File: config.mk
export PLATFORM = ihp-sg13g2
export DESIGN_NAME = div_unit
export DESIGN_NICKNAME = d
export VERILOG_FILES = /design/src/rtl/div_unit_pkg.sv /design/src/rtl/div_step.sv /design/src/rtl/div_unit.sv
export SDC_FILE = /design/constraint.sdc
export NUM_CORES = 1
export LEC_CHECK = 0
export ABC_CLOCK_PERIOD_IN_PS = 2500
export BUFFER_PORTS_ARGS = -buffer_cell sg13g2_buf_2
export CAP_MARGIN = 20
export CORE_MARGIN = 20
export CORE_UTILIZATION = 37
export CTS_CLUSTER_DIAMETER = 50
export DETAILED_ROUTE_END_ITERATION = 10
export PLACE_DENSITY_LB_ADDON = 0.3
export SLEW_MARGIN = 0
export SYNTH_ARGS = -nofsm -noshare
export SYNTH_HDL_FRONTEND = slang
export SYNTH_SLANG_ARGS = --single-unit
File: constraint.sdc
create_clock -name clk -period 2.5 [get_ports clk]
set_input_delay 0.375 -clock clk [delete_from_list [all_inputs] [get_ports clk]]
set_output_delay 0.375 -clock clk [all_outputs]
set_load 0.05 [all_outputs]
File: src/rtl/div_unit_pkg.sv
// Shared types for the iterative RV32M divider: op encodings and FSM states.
package div_unit_pkg;

  typedef enum logic [1:0] {
    DivOpDiv  = 2'b00,
    DivOpDivu = 2'b01,
    DivOpRem  = 2'b10,
    DivOpRemu = 2'b11
  } div_op_e;

  typedef enum logic [1:0] {
    StIdle = 2'b00,
    StCalc = 2'b01,
    StFix  = 2'b10,
    StDone = 2'b11
  } div_state_e;

  function automatic logic op_is_signed(div_op_e op);
    return (op == DivOpDiv) || (op == DivOpRem);
  endfunction

  function automatic logic op_is_rem(div_op_e op);
    return (op == DivOpRem) || (op == DivOpRemu);
  endfunction

endpackage

File: src/rtl/div_step.sv
// One radix-2 restoring division iteration, purely combinational.
module div_step #(
  parameter int unsigned XLEN = 32
) (
  input  logic [XLEN-1:0] rem_i,
  input  logic [XLEN-1:0] quot_i,
  input  logic [XLEN-1:0] divisor_i,
  output logic [XLEN-1:0] rem_o,
  output logic [XLEN-1:0] quot_o
);

  logic [XLEN:0] rem_sh;
  logic [XLEN:0] diff;
  logic          no_borrow;

  // Shifted remainder can exceed XLEN bits when the divisor has its MSB set.
  always_comb begin
    rem_sh    = {rem_i, quot_i[XLEN-1]};
    no_borrow = rem_sh >= {1'b0, divisor_i};
    diff      = rem_sh - {1'b0, divisor_i};
    rem_o     = no_borrow ? diff[XLEN-1:0] : rem_sh[XLEN-1:0];
    quot_o    = {quot_i[XLEN-2:0], no_borrow};
  end

endmodule

File: src/rtl/div_unit.sv
// Iterative RV32M divider (DIV/DIVU/REM/REMU) with pipeline stall and flush handling.
// Define DIV_SPECIAL_BYPASS_EN to resolve divide-by-zero and signed overflow in one cycle.
module div_unit
  import div_unit_pkg::*;
#(
  parameter int unsigned XLEN = 32
) (
  input  logic            clk,
  input  logic            rst_n,
  input  logic            start_i,
  input  logic [1:0]      op_i,
  input  logic [XLEN-1:0] rs1_i,
  input  logic [XLEN-1:0] rs2_i,
  input  logic [4:0]      rd_addr_i,
  input  logic            flush_i,
  output logic            busy_o,
  output logic            done_o,
  output logic [XLEN-1:0] result_o,
  output logic [4:0]      rd_addr_o
);

  localparam int unsigned CntW = $clog2(XLEN) + 1;
  localparam logic [XLEN-1:0] MinNeg = {1'b1, {(XLEN-1){1'b0}}};

  div_state_e      state_q, state_d;
  div_op_e         op_q, op_d;
  logic [4:0]      rd_q, rd_d, rd_out_q, rd_out_d;
  logic [XLEN-1:0] rem_q, rem_d, quot_q, quot_d, divisor_q, divisor_d;
  logic [XLEN-1:0] rs1_q, rs1_d, result_q, result_d;
  logic [CntW-1:0] cnt_q, cnt_d;
  logic            q_neg_q, q_neg_d, r_neg_q, r_neg_d;
  logic            div0_q, div0_d, ovf_q, ovf_d;

  div_op_e         op_in;
  logic            in_signed, in_div0, in_ovf;
  logic [XLEN-1:0] rs1_abs, rs2_abs, step_rem, step_quot, q_fix, r_fix, fix_res;

  function automatic logic [XLEN-1:0] special_result(div_op_e op, logic [XLEN-1:0] dividend,
                                                     logic div0);
    if (div0) return op_is_rem(op) ? dividend : '1;
    return op_is_rem(op) ? '0 : MinNeg;
  endfunction

  assign op_in     = div_op_e'(op_i);
  assign in_signed = op_is_signed(op_in);
  assign in_div0   = (rs2_i == '0);
  assign in_ovf    = in_signed && (rs1_i == MinNeg) && (rs2_i == '1);
  assign rs1_abs   = (in_signed && rs1_i[XLEN-1]) ? -rs1_i : rs1_i;
  assign rs2_abs   = (in_signed && rs2_i[XLEN-1]) ? -rs2_i : rs2_i;

  div_step #(
    .XLEN(XLEN)
  ) u_div_step (
    .rem_i    (rem_q),
    .quot_i   (quot_q),
    .divisor_i(divisor_q),
    .rem_o    (step_rem),
    .quot_o   (step_quot)
  );

  always_comb begin
    q_fix   = q_neg_q ? -quot_q : quot_q;
    r_fix   = r_neg_q ? -rem_q : rem_q;
    fix_res = (div0_q || ovf_q) ? special_result(op_q, rs1_q, div0_q)
                                : (op_is_rem(op_q) ? r_fix : q_fix);
  end

  always_comb begin
    state_d   = state_q;
    op_d      = op_q;
    rd_d      = rd_q;
    rd_out_d  = rd_out_q;
    rem_d     = rem_q;
    quot_d    = quot_q;
    divisor_d = divisor_q;
    rs1_d     = rs1_q;
    result_d  = result_q;
    cnt_d     = cnt_q;
    q_neg_d   = q_neg_q;
    r_neg_d   = r_neg_q;
    div0_d    = div0_q;
    ovf_d     = ovf_q;

    unique case (state_q)
      StIdle: begin
        if (start_i) begin
          op_d      = op_in;
          rd_d      = rd_addr_i;
          rem_d     = '0;
          quot_d    = rs1_abs;
          divisor_d = rs2_abs;
          rs1_d     = rs1_i;
          cnt_d     = CntW'(XLEN);
          q_neg_d   = in_signed && (rs1_i[XLEN-1] ^ rs2_i[XLEN-1]);
          r_neg_d   = in_signed && rs1_i[XLEN-1];
          div0_d    = in_div0;
          ovf_d     = in_ovf;
`ifdef DIV_SPECIAL_BYPASS_EN
          if (in_div0 || in_ovf) begin
            result_d = special_result(op_in, rs1_i, in_div0);
            rd_out_d = rd_addr_i;
            state_d  = StDone;
          end else begin
            state_d = StCalc;
          end
`else
          state_d = StCalc;
`endif
        end
      end
      StCalc: begin
        rem_d  = step_rem;
        quot_d = step_quot;
        cnt_d  = cnt_q - 1'b1;
        if (cnt_q == CntW'(1)) state_d = StFix;
      end
      StFix: begin
        result_d = fix_res;
        rd_out_d = rd_q;
        state_d  = StDone;
      end
      StDone: state_d = StIdle;
      default: state_d = StIdle;
    endcase

    // A flushed op must leave no trace on the visible outputs.
    if (flush_i) begin
      state_d  = StIdle;
      result_d = result_q;
      rd_out_d = rd_out_q;
    end
  end

  always_ff @(posedge clk) begin
    if (!rst_n) begin
      state_q   <= StIdle;
      op_q      <= DivOpDiv;
      rd_q      <= '0;
      rd_out_q  <= '0;
      rem_q     <= '0;
      quot_q    <= '0;
      divisor_q <= '0;
      rs1_q     <= '0;
      result_q  <= '0;
      cnt_q     <= '0;
      q_neg_q   <= 1'b0;
      r_neg_q   <= 1'b0;
      div0_q    <= 1'b0;
      ovf_q     <= 1'b0;
    end else begin
      state_q   <= state_d;
      op_q      <= op_d;
      rd_q      <= rd_d;
      rd_out_q  <= rd_out_d;
      rem_q     <= rem_d;
      quot_q    <= quot_d;
      divisor_q <= divisor_d;
      rs1_q     <= rs1_d;
      result_q  <= result_d;
      cnt_q     <= cnt_d;
      q_neg_q   <= q_neg_d;
      r_neg_q   <= r_neg_d;
      div0_q    <= div0_d;
      ovf_q     <= ovf_d;
    end
  end

  assign busy_o    = !flush_i && ((state_q == StCalc) || (state_q == StFix) ||
                                  ((state_q == StIdle) && start_i));
  assign done_o    = (state_q == StDone) && !flush_i;
  assign result_o  = result_q;
  assign rd_addr_o = rd_out_q;

endmodule

File: ihp-sg13g2_excerpts/config.mk
# From ihp-sg13g2/config.mk (excerpt)
# A value set with ?= is a default, which the design's own settings replace.
export DONT_USE_CELLS += \
sg13g2_lgcp_1 \
sg13g2_sighold \
sg13g2_slgcp_1 \
sg13g2_dfrbp_2
export IO_PLACER_V ?= Metal2
export IO_PLACER_H ?= Metal3
export CORE_MARGIN ?= 17.5
export PLACE_DENSITY ?= 0.65
export MIN_ROUTING_LAYER    ?= Metal2
export MAX_ROUTING_LAYER    ?= Metal5
File: ihp-sg13g2_excerpts/tech.lef
# From ihp-sg13g2/lef/sg13g2_tech.lef (excerpt)
LAYER Metal2
  TYPE ROUTING ;
  DIRECTION VERTICAL ;
  PITCH 0.48 ;
  WIDTH 0.20 ;
END Metal2
LAYER Metal3
  TYPE ROUTING ;
  DIRECTION HORIZONTAL ;
  PITCH 0.42 ;
  WIDTH 0.20 ;
END Metal3
LAYER Metal4
  TYPE ROUTING ;
  DIRECTION VERTICAL ;
  PITCH 0.48 ;
  WIDTH 0.20 ;
END Metal4
LAYER Metal5
  TYPE ROUTING ;
  DIRECTION HORIZONTAL ;
  PITCH 0.42 ;
  WIDTH 0.20 ;
END Metal5
# From ihp-sg13g2/lef/sg13g2_stdcell.lef (excerpt)
SITE CoreSite
  CLASS CORE ;
  SIZE 0.48 BY 3.78 ;
END CoreSite
File: ihp-sg13g2_excerpts/setRC.tcl
# From ihp-sg13g2/setRC.tcl (excerpt)
# Resistance in kohm and capacitance in pF, per um of wire. Final timing uses extracted values instead.
set_layer_rc -layer Metal2 -resistance 2.53519E-03 -capacitance 1.69121E-04
set_layer_rc -layer Metal3 -resistance 1.54329E-03 -capacitance 1.82832E-04
set_layer_rc -layer Metal4 -resistance 6.31424E-04 -capacitance 1.66454E-04
set_layer_rc -layer Metal5 -resistance 6.84051E-04 -capacitance 8.57431E-05
set_wire_rc -signal -resistance 2.07259E-03 -capacitance 1.73072E-04
set_wire_rc -clock -resistance 2.48603E-03 -capacitance 1.44812E-04
File: ihp-sg13g2_excerpts/cells.lib
/* An excerpt, not the whole library; the values are those that the flow read. Cells: for some kinds
   of gate, the type with the most instances after synthesis of the first run. It also covers part
   of the worst setup path after synthesis of the first run. Delay tables are given for some arcs of
   that path, cut to the rows and columns near its slews and loads. Of an arc's conditions, only
   those that set its delay on the path are kept. Other cells, attributes and tables are omitted. */
/* ihp-sg13g2/lib/sg13g2_stdcell_typ_1p20V_25C.lib */
library (sg13g2_stdcell_typ_1p20V_25C) {
  delay_model : table_lookup;
  capacitive_load_unit (1,pf);
  leakage_power_unit : "1pW";
  time_unit : "1ns";
  voltage_unit : "1V";
  nom_temperature : 25;
  nom_voltage : 1.2;
  operating_conditions (sg13g2_stdcell_typ_1p20V_25C) {
    process : 1;
    temperature : 25;
    voltage : 1.2;
  }
  lu_table_template (TIMING_DELAY_7x7ds1) {
    variable_1 : input_net_transition;
    variable_2 : total_output_net_capacitance;
  }
  cell (sg13g2_a21oi_1) {
    area : 9.072;
    cell_leakage_power : 114.477;
    pin (Y) {
      direction : "output";
      function : "!((A1*A2)+B1)";
      max_capacitance : 0.3;
    }
    pin (A1) {
      direction : "input";
      capacitance : 0.00301392;
      rise_capacitance : 0.00298592;
      fall_capacitance : 0.00304192;
    }
    pin (A2) {
      direction : "input";
      capacitance : 0.00304949;
      rise_capacitance : 0.00309582;
      fall_capacitance : 0.00300316;
    }
    pin (B1) {
      direction : "input";
      capacitance : 0.00287829;
      rise_capacitance : 0.0029488;
      fall_capacitance : 0.00280779;
    }
  }
  cell (sg13g2_a221oi_1) {
    area : 14.5152;
    pin (Y) {
      direction : "output";
      function : "!((A1*A2)+(B1*B2)+C1)";
      max_capacitance : 0.3;
      timing () {
        related_pin : "A2";
        timing_sense : negative_unate;
        timing_type : combinational;
        when : "(A1 * !B1 * !B2 * !C1)";
        cell_fall (TIMING_DELAY_7x7ds1) {
          index_1 ("0.0186, 0.0966, 0.174");
          index_2 ("0.001, 0.0234");
          values ( \
            "0.0552026, 0.155315", \
            "0.0883934, 0.192661", \
            "0.112074, 0.226075" \
          );
        }
      }
    }
    pin (A1) {
      direction : "input";
      capacitance : 0.00296655;
      rise_capacitance : 0.00294125;
      fall_capacitance : 0.00299185;
    }
    pin (A2) {
      direction : "input";
      capacitance : 0.00300247;
      rise_capacitance : 0.00305076;
      fall_capacitance : 0.00295419;
    }
    pin (B1) {
      direction : "input";
      capacitance : 0.00292453;
      rise_capacitance : 0.00291621;
      fall_capacitance : 0.00293285;
    }
    pin (B2) {
      direction : "input";
      capacitance : 0.00302059;
      rise_capacitance : 0.00308525;
      fall_capacitance : 0.00295594;
    }
    pin (C1) {
      direction : "input";
      capacitance : 0.0028559;
      rise_capacitance : 0.00293337;
      fall_capacitance : 0.00277843;
    }
  }
  cell (sg13g2_buf_2) {
    area : 9.072;
    pin (X) {
      direction : "output";
      function : "A";
      max_capacitance : 0.6;
      timing () {
        related_pin : "A";
        timing_sense : positive_unate;
        timing_type : combinational;
        cell_fall (TIMING_DELAY_7x7ds1) {
          index_1 ("0.0186, 0.0966");
          index_2 ("0.001, 0.0468");
          values ( \
            "0.0610477, 0.122568", \
            "0.0973287, 0.160149" \
          );
        }
      }
    }
    pin (A) {
      direction : "input";
      capacitance : 0.00261926;
      rise_capacitance : 0.002663;
      fall_capacitance : 0.00257552;
    }
  }
  cell (sg13g2_dfrbpq_1) {
    area : 48.9888;
    cell_leakage_power : 510.516;
    pin (Q) {
      direction : "output";
      function : "IQ";
      max_capacitance : 0.3;
      timing () {
        related_pin : "CLK";
        timing_sense : non_unate;
        timing_type : rising_edge;
        cell_fall (TIMING_DELAY_7x7ds1) {
          index_1 ("0.0186, 0.0966");
          index_2 ("0.001, 0.0234, 0.039");
          values ( \
            "0.154285, 0.209118, 0.243731", \
            "0.191894, 0.246853, 0.281603" \
          );
        }
      }
    }
    pin (CLK) {
      direction : "input";
      capacitance : 0.00276968;
      rise_capacitance : 0.00296935;
      fall_capacitance : 0.00253673;
    }
    pin (D) {
      direction : "input";
      capacitance : 0.00141962;
      rise_capacitance : 0.00140953;
      fall_capacitance : 0.00142972;
    }
    pin (RESET_B) {
      direction : "input";
      capacitance : 0.00508666;
      rise_capacitance : 0.00509659;
      fall_capacitance : 0.00507838;
    }
    ff (IQ,IQN) {
      clear : "RESET_B'";
      clocked_on : "CLK";
      next_state : "D";
    }
  }
  cell (sg13g2_nand2_1) {
    area : 7.2576;
    cell_leakage_power : 81.2456;
    pin (Y) {
      direction : "output";
      function : "!(A*B)";
      max_capacitance : 0.3;
      timing () {
        related_pin : "B";
        timing_sense : negative_unate;
        timing_type : combinational;
        cell_rise (TIMING_DELAY_7x7ds1) {
          index_1 ("0.0186, 0.0966");
          index_2 ("0.001, 0.0234");
          values ( \
            "0.0264791, 0.090237", \
            "0.0522366, 0.133473" \
          );
        }
      }
    }
    pin (A) {
      direction : "input";
      capacitance : 0.00288593;
      rise_capacitance : 0.00292764;
      fall_capacitance : 0.00284422;
    }
    pin (B) {
      direction : "input";
      capacitance : 0.00297812;
      rise_capacitance : 0.00309603;
      fall_capacitance : 0.0028602;
    }
  }
  cell (sg13g2_nor2_1) {
    area : 7.2576;
    cell_leakage_power : 82.9235;
    pin (Y) {
      direction : "output";
      function : "!(A+B)";
      max_capacitance : 0.3;
    }
    pin (A) {
      direction : "input";
      capacitance : 0.00304068;
      rise_capacitance : 0.00301218;
      fall_capacitance : 0.00306918;
    }
    pin (B) {
      direction : "input";
      capacitance : 0.00291906;
      rise_capacitance : 0.00299277;
      fall_capacitance : 0.00284534;
    }
  }
  cell (sg13g2_o21ai_1) {
    area : 9.072;
    cell_leakage_power : 126.64;
    pin (Y) {
      direction : "output";
      function : "!((A1+A2)*B1)";
      max_capacitance : 0.3;
    }
    pin (A1) {
      direction : "input";
      capacitance : 0.00337155;
      rise_capacitance : 0.00346418;
      fall_capacitance : 0.00327892;
    }
    pin (A2) {
      direction : "input";
      capacitance : 0.0033406;
      rise_capacitance : 0.00352754;
      fall_capacitance : 0.00315366;
    }
    pin (B1) {
      direction : "input";
      capacitance : 0.00320963;
      rise_capacitance : 0.00329962;
      fall_capacitance : 0.00311964;
    }
  }
  cell (sg13g2_or4_1) {
    area : 14.5152;
    pin (X) {
      direction : "output";
      function : "(A+B+C+D)";
      max_capacitance : 0.3;
      timing () {
        related_pin : "C";
        timing_sense : positive_unate;
        timing_type : combinational;
        cell_fall (TIMING_DELAY_7x7ds1) {
          index_1 ("0.0186, 0.0966");
          index_2 ("0.001, 0.0234, 0.039");
          values ( \
            "0.166238, 0.252877, 0.294672", \
            "0.191865, 0.279143, 0.320768" \
          );
        }
      }
    }
    pin (A) {
      direction : "input";
      capacitance : 0.00258785;
      rise_capacitance : 0.00260102;
      fall_capacitance : 0.00257468;
    }
    pin (B) {
      direction : "input";
      capacitance : 0.00249715;
      rise_capacitance : 0.00253225;
      fall_capacitance : 0.00246206;
    }
    pin (C) {
      direction : "input";
      capacitance : 0.00246439;
      rise_capacitance : 0.00251537;
      fall_capacitance : 0.00241342;
    }
    pin (D) {
      direction : "input";
      capacitance : 0.00238229;
      rise_capacitance : 0.00248657;
      fall_capacitance : 0.00227801;
    }
  }
  cell (sg13g2_xor2_1) {
    area : 14.5152;
    pin (X) {
      direction : "output";
      function : "(A^B)";
      max_capacitance : 0.3;
      timing () {
        related_pin : "B";
        timing_sense : positive_unate;
        timing_type : combinational;
        when : "!A";
        cell_rise (TIMING_DELAY_7x7ds1) {
          index_1 ("0.0186, 0.0966");
          index_2 ("0.001, 0.0234, 0.039");
          values ( \
            "0.0748588, 0.203347, 0.292217", \
            "0.106176, 0.236836, 0.326459" \
          );
        }
      }
    }
    pin (A) {
      direction : "input";
      capacitance : 0.00574527;
      rise_capacitance : 0.00581365;
      fall_capacitance : 0.00567688;
    }
    pin (B) {
      direction : "input";
      capacitance : 0.00513561;
      rise_capacitance : 0.00521677;
      fall_capacitance : 0.00505445;
    }
  }
}
---- Yosys cells after proc, flatten, opt, wreduce, memory -nomap -nowiden ----
Cells that the tools add are included.
word-level totals
  bits in registers ....................... 184
  bits of input ports ..................... 75
  output and inout port bits .............. 39
cells by class
  $add $sub $neg .......................... 6
  order comparisons ....................... 1
  equal/unequal tests ..................... 11
  multiplexer cells ....................... 21
  bitwise logic cells ..................... 3
  reductions and logical operators ........ 23
operators with widths
  kind                                               count
  two-way mux 32 bit                                 13
  negation 32 bit                                    4
  case mux 32 bit (2 select lines)                   2
  == test 32 bit (second input constant)             2
  >= comparator 33 x 32 -> 1 bit                     1
  zero test 32 bit                                   1
  subtractor 32 bit                                  1
  case mux 6 bit (2 select lines)                    1
  == test 2 bit (second input constant)              5
  logical AND 1 bit                                  8
  case mux 2 bit (4 select lines)                    1
  AND reduction 2 bit                                4
  == test 6 x 1 -> 1 bit (second input constant)     1
  two-way mux 6 bit                                  1
  subtractor 6 x 1 -> 6 bit (second input constant)  1
  logical OR 1 bit                                   5
  zero test 2 bit                                    2
  two-way mux 2 bit                                  2
  != test 2 bit (second input constant)              2
  == test 2 x 1 -> 1 bit (second input constant)     1
  inverter 1 bit                                     2
  nonzero test 2 bit                                 1
  OR reduction 2 bit                                 1
  zero test 1 bit                                    1
  other kinds (2)                                    2

---- Longest topological paths before layout ----
Gate-level depths: netlist of the first run.
  depth in word-level cells ............... 6
  mapped depth ............................ 17
  depth with buffers taken out ............ 13

---- Cells and area by module ----
Synthesis of the first run repeated with hierarchy kept, for this count alone.
second synthesis, totals
  cell total of the unflattened synthesis .. 1870
  area, all modules ....................... 25546.6 µm²
by module, submodules not included
  module    times used  cells an instance  area an instance (µm²)  sequential area each (µm²)
  div_unit  1           1397               20580.7                 8965.0
  div_step  1           473                4965.9                  0.0

---- Worst setup path after synthesis of the first run ----
OpenSTA, ideal clock, no wires.
  path type ............................... register to register
  start point ............................. reg quot_q[0]
  end point ............................... reg result_q[29] (netlist: result_o[29])
  setup time .............................. 0.119 ns
  arrival ................................. 2.164 ns
  data required time ...................... 2.381 ns
  slack ................................... 0.217 ns
  cell stages (with the launch flop) ...... 18
  buffers on the path ..................... 4
  clock period less this slack ............ 2.283 ns
  path through ............................ dfrbpq_1 -> buf_2 -> or3_1 -> buf_1 -> or4_1 -> buf_1 -> or4_1 -> or3_1 -> or4_1 -> or2_1 -> buf_2 -> nor4_2 -> nand2_1 -> or2_1 -> nand2_1 -> xor2_1 -> a221oi_1 -> a21o_1
between the ends
  word-level cells in the longest chain between the ends .. 4
RTL lines
  item                    line             text
  from (decl)             div_unit.sv:28   logic [XLEN-1:0] rem_q, rem_d, quot_q, quot_d, divisor_q, divisor_d;
  from (signal assigned)  div_unit.sv:156  quot_q <= quot_d;
  negation 32 bit         div_unit.sv:62   q_fix = q_neg_q ? -quot_q : quot_q;
  two-way mux 32 bit      div_unit.sv:62
  two-way mux 32 bit      div_unit.sv:65   : (op_is_rem(op_q) ? r_fix : q_fix);
  two-way mux 32 bit      div_unit.sv:64   fix_res = (div0_q || ovf_q) ? special_result(op_q, rs1_q, div0_q)
  to (signal assigned)    div_unit.sv:159  result_q <= result_d;
  to (decl)               div_unit.sv:29   logic [XLEN-1:0] rs1_q, rs1_d, result_q, result_d;
No other way between the ends.
A chain may end at the register's enable or synchronous reset.

---- Worst setup path after layout of the first run ----
  start point ............................. reg quot_q[5]
  end point ............................... reg result_q[29] (netlist: result_o[29])
The elaborated chain is that of the path after synthesis.

---- The excerpt's cells in the synthesized netlist of the first run ----
cells by type
  cell                           count  total area (µm²)
  nand2_1                        238    1727.3
  dfrbpq_1                       183    8965.0
  o21ai_1                        168    1524.1
  nor2_1                         159    1154.0
  a21oi_1                        157    1424.3
  xor2_1                         41     595.1
  a221oi_1                       22     319.3
  or4_1                          11     159.7
  buf_2                          10     90.7
  types not in the excerpt (27)  679    7101.4
  total                          1668   23060.9

---- Slew, load and delay along the worst setup path after synthesis of the first run ----
OpenSTA, ideal clock, no wires.
start of the path
  path type ............................... register to register
  clock arrival at the launching flip-flop .. 0.0000 ns
arc by arc
  cell      arc       transitions   slew at the input (ns)  output load (pF)  arc delay (ns)
  dfrbpq_1  CLK to Q  rise to fall  0.0000                  0.0026            0.1492
  buf_2     A to X    fall to fall  0.0190                  0.0180            0.0841
  or3_1     A to X    fall to fall  0.0404                  0.0022            0.1446
  buf_1     A to X    fall to fall  0.0322                  0.0138            0.0900
  or4_1     B to X    fall to fall  0.0519                  0.0022            0.1974
  buf_1     A to X    fall to fall  0.0397                  0.0110            0.0863
  or4_1     B to X    fall to fall  0.0439                  0.0083            0.2184
  or3_1     C to X    fall to fall  0.0591                  0.0107            0.1601
  or4_1     C to X    fall to fall  0.0575                  0.0051            0.1950
  or2_1     B to X    fall to fall  0.0488                  0.0026            0.1030
  buf_2     A to X    fall to fall  0.0273                  0.0142            0.0828
  nor4_2    D to Y    fall to rise  0.0351                  0.0058            0.0968
  nand2_1   A to Y    rise to fall  0.1147                  0.0082            0.0936
  or2_1     B to X    fall to fall  0.0733                  0.0059            0.1228
  nand2_1   B to Y    fall to rise  0.0373                  0.0052            0.0454
  xor2_1    B to X    rise to rise  0.0470                  0.0030            0.0981
  a221oi_1  A2 to Y   rise to fall  0.0570                  0.0026            0.0787
  a21o_1    B1 to X   fall to fall  0.0812                  0.0014            0.1174
at the end point
  arrival ................................. 2.1637 ns
  data required time ...................... 2.3806 ns
  slack ................................... 0.2169 ns

==> metrics, run 1 <==
violated checks fanout limit; RSZ-0062 raised after global routing true; CTS buffer count 49; Mean Syn Cell Area 13.8 µm²; Crit path top cell by count or4_1; GRT Metal4 Usage 0.117%; Internal Power 6320 µW; H-tree levels 5; combinational power share 9.5%; reg2reg end result_o[29]$_SDFFE_PN0P_; status finished with violations; Core Region 0.0612 mm²; GRT Util Overall 8.47%; R2R Path Start quot_q[5]$_SDFFE_PN0P_; DR pass1 iterations 5; Hold Crit Class primary input to flip-flop; share of cells above drive strength 1 10.4%; top fanout value on the critical path 4; GPL Wtd Cong 0.512; max_cap viols 0; # rows 65; Register-to-Register Setup Slack 0.09 ns; crit-path cells or3_1 -> or4_1 -> or4_1 -> or3_1 -> or4_1 -> or2_1 -> nor4_2 -> buf_1 -> nand2_1 -> or2_1 -> nand2_1 -> xor2_1 -> a221oi_1 -> a21o_1; GR Util Metal3 13.7%; Metal2 Usage GRT 20.8%; Worst-path clk slew 0.03 ns; sequential power share 53.4%; crit-path leading delay family simple AND/OR/NAND/NOR gates; critical path's largest stage delay 0.23 ns; sw power 1540 µW; worst-margin pin slew 0.482 ns; Syn Inst Count 1,668; worst vdd ir 5380 µV; crit path buf inv count 1; CP required 2.76 ns; total of warnings raised by yosys 1; area leader, netlist dfrbpq_1; drt initial violations 802; DIE WIDTH 290 µm; top cells by area, synth dfrbpq_1 (39%), xnor2_1 (8.3%), nand2_1 (7.5%); hold path start rd_addr_i[2]; leakage 2.21 µW; switching portion of total power 19.6%; Hold Path Depth 3; slowest library cell on the worst path or4_1; buffers added on ports 113; Max Slew Vio Count 0; initial antenna violation count 0; crit share post-route 96.4%; minimum clock period 2.41 ns; fin nets 2,160; Clock Power Share 37.1%; Final ANT Viol Nets 0; P&R area growth vs syn 19.1%; routed wire length 55,000 µm; DP Wirelength 44,300 µm; P per Cell Area 286 mW/mm²; R2R cell count 14; clk root buf buf_8; vias per inst 5.92; vias in the first global route 12,431; crit path kind flip-flop to flip-flop; global route overflow 0; final hold vios 0; wire per inst 26.3 µm; TNS Setup 0 ns; Vias 12,375; # setup viols final 0; post-place setup slack -0.0881 ns; Worst EP arrival 2.67 ns; I/O pins 114; setup ws final 0.0894 ns; flops & latches, synth 183; CTS tree built; CP endpoint kind flip-flop; DR DRC count 0; ant diodes 0; Die Span Y 290 µm; area of the mapped netlist 0.0231 mm²; Most Crowded Layer GR Metal2; max-fanout violation count 1; Synth top area share 38.9%; largest net degree at the start of global routing 17; Critical Path Source Type flip-flop; Setup Skew 0.00755 ns; Starting Density 37.7%; clock sinks 183; post-synth cell types 36; first-pass GRT wire length 84,000 µm; Max Clk Rate 415 MHz; sequential area share after synthesis 38.9%; slew margin rel. 80.8%; Die ar. 0.0839 mm²; TAP cells 0; clk buf depth 3; later-pin clock latency in the skew report 0.38 ns; Min-Delay Endpoint rd_q[2]$_SDFFE_PN0P_
==> repair_timing <==
action	CTS	global route
hold buffers	0	0
resized for setup	0	21
setup buffers	0	28
endpoints found under the setup margin	0	37
==> power by group through the flow <==
stage	Combinational (µW)	Clock [µW]	Sequential (µW)
finish	748	2920	4200
global route	835	3070	4210
CTS	727	2940	4200
detailed placement	722	0	4230
global placement	712	0	4230
floorplan	512	0	4190
==> per-layer routing <==
layer	routed length, µm	vias up
Metal5	40	-
Metal4	2030	6
Metal3	24200	321
Metal2	28700	5604
Metal1	-	6444
==> kinds of logic after synthesis <==
logic type,count (synthesis),share of synthesized area (%)
mux,2,0.157
buf+inv,205,6.72
simple gates,689,25.8
compound gates,415,17.5
xor+xnor,173,10.9
flops,183,38.9
other cells,1,0.0315
==> area by class of cell <==
cell class / instances / area, µm²
sequential: 183 / 8980
timing repair buffer: 332 / 2720
clock buffer: 49 / 1500
tie: 183 / 1330
inverter: 57 / 310
fill: 3824 / 33700
clock inverter: 9 / 49.0
multi-input combinational: 1279 / 12600
==> sequential cells by signal, summed over array words and instances (netlist names) <==
name       flops
rem_q         32
result_o      32
q_neg_q        1
rd_q           5
rd_addr_o      5
div0_q         1
r_neg_q        1
cnt_q          6
quot_q        32
op_q           1
divisor_q     32
state_q        2
ovf_q          1
rs1_q         32
==> synth_stat cells <==
library cell,number
xnor2_1,132
and3_1,11
a22oi_1,52
nor4_1,15
or3_1,10
mux2_1,2
o21ai_1,168
a21oi_1,157
nor3_2,1
nand4_1,21
nor2_1,159
or4_1,11
or2_1,26
nor3_1,60
nand2_1,238
nand2b_2,4
buf_2,10
tiehi,1
buf_4,3
buf_8,3
nor2b_1,28
dfrbpq_1,183
xor2_1,41
and2_1,16
buf_1,130
nor4_2,14
nand2b_1,43
nor2b_2,1
nand3b_1,3
inv_1,57
nand3_1,27
a221oi_1,22
buf_16,2
a21oi_2,1
a21o_1,15
nor2_2,1
==> cell usage in the layout (no fill, tap or decap), types with 17 or more instances in the layout <==
cell type | Yosys | routed
nor2b_1 | 28 | 26
o21ai_1 | 168 | 168
nor4_2 | 14 | 17
xor2_1 | 41 | 41
nand3_1 | 27 | 27
tiehi | 1 | 183
nor2_1 | 159 | 159
a21oi_1 | 157 | 156
a22oi_1 | 52 | 52
a221oi_1 | 22 | 22
buf_2 | 10 | 125
nand2_1 | 238 | 238
dfrbpq_1 | 183 | 176
or2_1 | 26 | 26
xnor2_1 | 132 | 132
nor3_1 | 60 | 60
nand2b_1 | 43 | 43
buf_8 | 3 | 36
inv_1 | 57 | 66
nand4_1 | 21 | 21
buf_1 | 130 | 199
==> per-stage QoR <==
step | area, µm² | util [%] | total power [µW] | hold slack (ns) | instances
2_1_floorplan | 24400 | - | 4700 | 0.273 | 1850
3_3_place_gp | 25600 | 41.9 | 4940 | 0.280 | 2006
3_5_place_dp | 25600 | 41.9 | 4950 | 0.284 | 2006
4_1_cts | 27200 | 44.4 | 7860 | 0.144 | 2064
5_1_grt | 27500 | 44.9 | 8120 | 0.141 | 2092
6_report | 27500 | 44.9 | 7860 | 0.176 | 2092
==> worst max-delay path by stage <==
stage                                    from                          to  cells past startpoint
floorplan              quot_q[0]$_SDFFE_PN0P_   result_o[29]$_SDFFE_PN0P_                     17
global placement                     rs2_i[0]  divisor_q[30]$_SDFFE_PN0P_                     15
detailed placement                   rs2_i[0]  divisor_q[30]$_SDFFE_PN0P_                     15
CTS                     rem_q[4]$_SDFFE_PN0P_       rem_q[3]$_SDFFE_PN0P_                     15
global route        divisor_q[0]$_SDFFE_PN0P_       rem_q[9]$_SDFFE_PN0P_                     16
finish                 quot_q[5]$_SDFFE_PN0P_   result_o[29]$_SDFFE_PN0P_                     14
==> worst min-delay path, delay by kind of cell <==
| kind | cells | cell delay (ns) |
|---|---|---|
| compound gates | 1 | 0.05 |
| buf+inv | 1 | 0.06 |
| simple gates | 1 | 0.03 |
(Power assumes the default switching activity.)
==> run 2, diff against run 1 <==
- CORE_UTILIZATION: 37 -> 30
==> run 2 against run 1 <==
  * The flow still finishes with violations (fanout limit)
  * Clock skew down 0.0011 ns
  * Setup slack better by 0.034 ns
  * Utilization fell by 8.3 points
  * Via count decreased by 0.20%
  * Register-to-register slack gained 0.03 ns
  * Clock-buffer cell count unchanged
  * Final cell count up 0.19%
  * Largest power group unchanged
==> metrics, run 2 (synthesis gave the netlist of run 1 again) <==
P per Cell Area 285 mW/mm² (was 286 mW/mm²); share of cells above drive strength 1 10.3% (was 10.4%); Most Crowded Layer GR Metal2 (unchanged); most frequent cells in the layout nand2_1 (237), buf_1 (205), tiehi (183), dfrbpq_1 (181), o21ai_1 (168) (was nand2_1 (238), buf_1 (199), tiehi (183), dfrbpq_1 (176), o21ai_1 (168)); leakage 3.07 µW (was 2.21 µW); fin cells 2,096 (was 2,092); violated checks fanout limit (unchanged); max-fanout violation count 1 (unchanged); Metal2 Usage GRT 18.0% (was 20.8%); initial antenna violation count 0 (unchanged); DR DRC count 0 (unchanged); Hold Crit Class primary input to flip-flop (unchanged); reg2reg end rem_q[3]$_SDFFE_PN0P_ (was result_o[29]$_SDFFE_PN0P_); global route overflow 0 (unchanged); Post-DP Area 0.0258 mm² (was 0.0256 mm²); crit share post-route 95.0% (was 96.4%); # rows 72 (was 65); clock sinks 183 (unchanged); slew margin rel. 74.1% (was 80.8%); worst-margin pin slew 0.648 ns (was 0.482 ns); TAP cells 0 (unchanged); drt initial violations 590 (was 802); Max Clk Rate 421 MHz (was 415 MHz); I/O pins 114 (unchanged); max_cap viols 0 (unchanged); Die Span Y 317 µm (was 290 µm); Critical Path Source Type flip-flop (unchanged); Design Power 7850 µW (was 7860 µW); Vias 12,350 (was 12,375); H-tree levels 5 (unchanged); DP Wirelength 46,700 µm (was 44,300 µm); Register-to-Register Setup Slack 0.12 ns (was 0.09 ns); CTS tree built (unchanged); DR pass1 iterations 5 (unchanged); commonest non-fill, non-tap cell in the layout nand2_1 (unchanged); minimum clock period 2.38 ns (was 2.41 ns); Core Region 0.0754 mm² (was 0.0612 mm²); R2R Path Start divisor_q[12]$_SDFFE_PN0P_ (was quot_q[5]$_SDFFE_PN0P_); GRT Metal4 Usage 0.155% (was 0.117%); Setup Skew 0.00648 ns (was 0.00755 ns); hold_buf cts 0 (unchanged); GPL Wtd Cong 0.511 (was 0.512); fin nets 2,164 (was 2,160); P&R area growth vs syn 19.5% (was 19.1%); Filler cells 5,070 (was 3,824); buffers added on ports 113 (unchanged); Die ar. 0.101 mm² (was 0.0839 mm²); GR Util Metal3 12.0% (was 13.7%); DIE WIDTH 317 µm (was 290 µm); RSZ-0062 raised after global routing true (unchanged); Final ANT Viol Nets 0 (unchanged); final hold vios 0 (unchanged); Starting Density 30.6% (was 37.7%); worst vdd ir 6580 µV (was 5380 µV); R2R cell count 15 (was 14); vias per inst 5.89 (was 5.92); Max Slew Vio Count 0 (unchanged); CP endpoint kind flip-flop (unchanged); later-pin clock latency in the skew report 0.38 ns (about the same); DP Cell Count 2,027 (was 2,006); Finished Cell Area 0.0275 mm² (about the same); worst hold margin 0.173 ns (was 0.176 ns); status finished with violations (unchanged); Worst-path clk slew 0.03 ns (about the same); first-pass GRT wire length 87,200 µm (was 84,000 µm); crit path kind flip-flop to flip-flop (unchanged); Worst EP arrival 2.63 ns (was 2.67 ns); clk root buf buf_8 (unchanged); wire per inst 27.4 µm (was 26.3 µm); CP required 2.75 ns (was 2.76 ns); routed wire length 57,500 µm (was 55,000 µm); fin util 36.5% (was 44.9%); Hold Path Depth 3 (unchanged); ant diodes 0 (unchanged); hold path start rd_addr_i[2] (unchanged); # setup viols final 0 (unchanged); GRT Util Overall 7.37% (was 8.47%); vias in the first global route 12,591 (was 12,431); top fanout value on the critical path 8 (was 4); Min-Delay Endpoint rd_q[2]$_SDFFE_PN0P_ (unchanged); CTS buffer count 49 (unchanged); largest net degree at the start of global routing 17 (unchanged); clk buf depth 3 (unchanged)
-- run 2: through the flow --
step | TNS [ns] | worst slack, ns
floorplan | 0 | 0.217
global placement | 0 | 0.0206
detailed placement | 0 | 0.0241
CTS | 0 | 0.0481
global route | -1.36 | -0.0956
finish | 0 | 0.124
-- run 2: cell type report --
type                            instances  area, µm²  share of cell area [%]
Sequential cell                       183       8970                    32.6
Inverter                               57        310                    1.13
Multi-Input combinational cell       1279      12600                    45.7
Timing Repair Buffer                  336       2790                    10.1
Clock buffer                           49       1500                    5.46
Tie cell                              183       1330                    4.82
Clock inverter                          9       49.0                   0.178
-- run 2: routing by layer --
metal   part of all wire, %  routed length (µm)
Metal5                    0                   0
Metal4                  3.1                1800
Metal3                   45               25700
Metal2                   52               30000
-- run 2: timing repair --
action / in CTS / in global routing
setup buffers: 0 / 11
endpoints found under the hold margin: 0 / 0
resized for setup: 0 / 19
endpoints found under the setup margin: 0 / 35
-- run 2: how the worst max path moves through the flow --
stage | start | to | slack, ns | cells after the start
2_1_floorplan | quot_q[0]$_SDFFE_PN0P_ | result_o[29]$_SDFFE_PN0P_ | 0.22 | 17
3_3_place_gp | rs2_i[0] | divisor_q[30]$_SDFFE_PN0P_ | 0.02 | 15
3_5_place_dp | rs2_i[0] | divisor_q[30]$_SDFFE_PN0P_ | 0.02 | 15
4_1_cts | quot_q[1]$_SDFFE_PN0P_ | result_o[29]$_SDFFE_PN0P_ | 0.05 | 13
5_1_grt | divisor_q[13]$_SDFFE_PN0P_ | rem_q[7]$_SDFFE_PN0P_ | -0.1 | 16
6_report | divisor_q[12]$_SDFFE_PN0P_ | rem_q[3]$_SDFFE_PN0P_ | 0.12 | 15
-- run 2: power by group --
part	switching, µW	internal [µW]
Sequential	86.3	4110
Clock	985	1910
Combinational	456	297
Total	1530	6320
-- run 2: critical path, stage by stage, from the launching register on --
cell and delay (ns):
dfrbpq_1 0.25, nor2b_1 0.13, a221oi_1 0.12, o21ai_1 0.19, nand3_1 0.23, nor4_2 0.20, nor4_2 0.08, o21ai_1 0.15
nand3b_1 0.15, a221oi_1 0.17, buf_4 0.18, buf_16 0.10, buf_2 0.07, a21oi_2 0.03, xnor2_1 0.10, o21ai_1 0.08
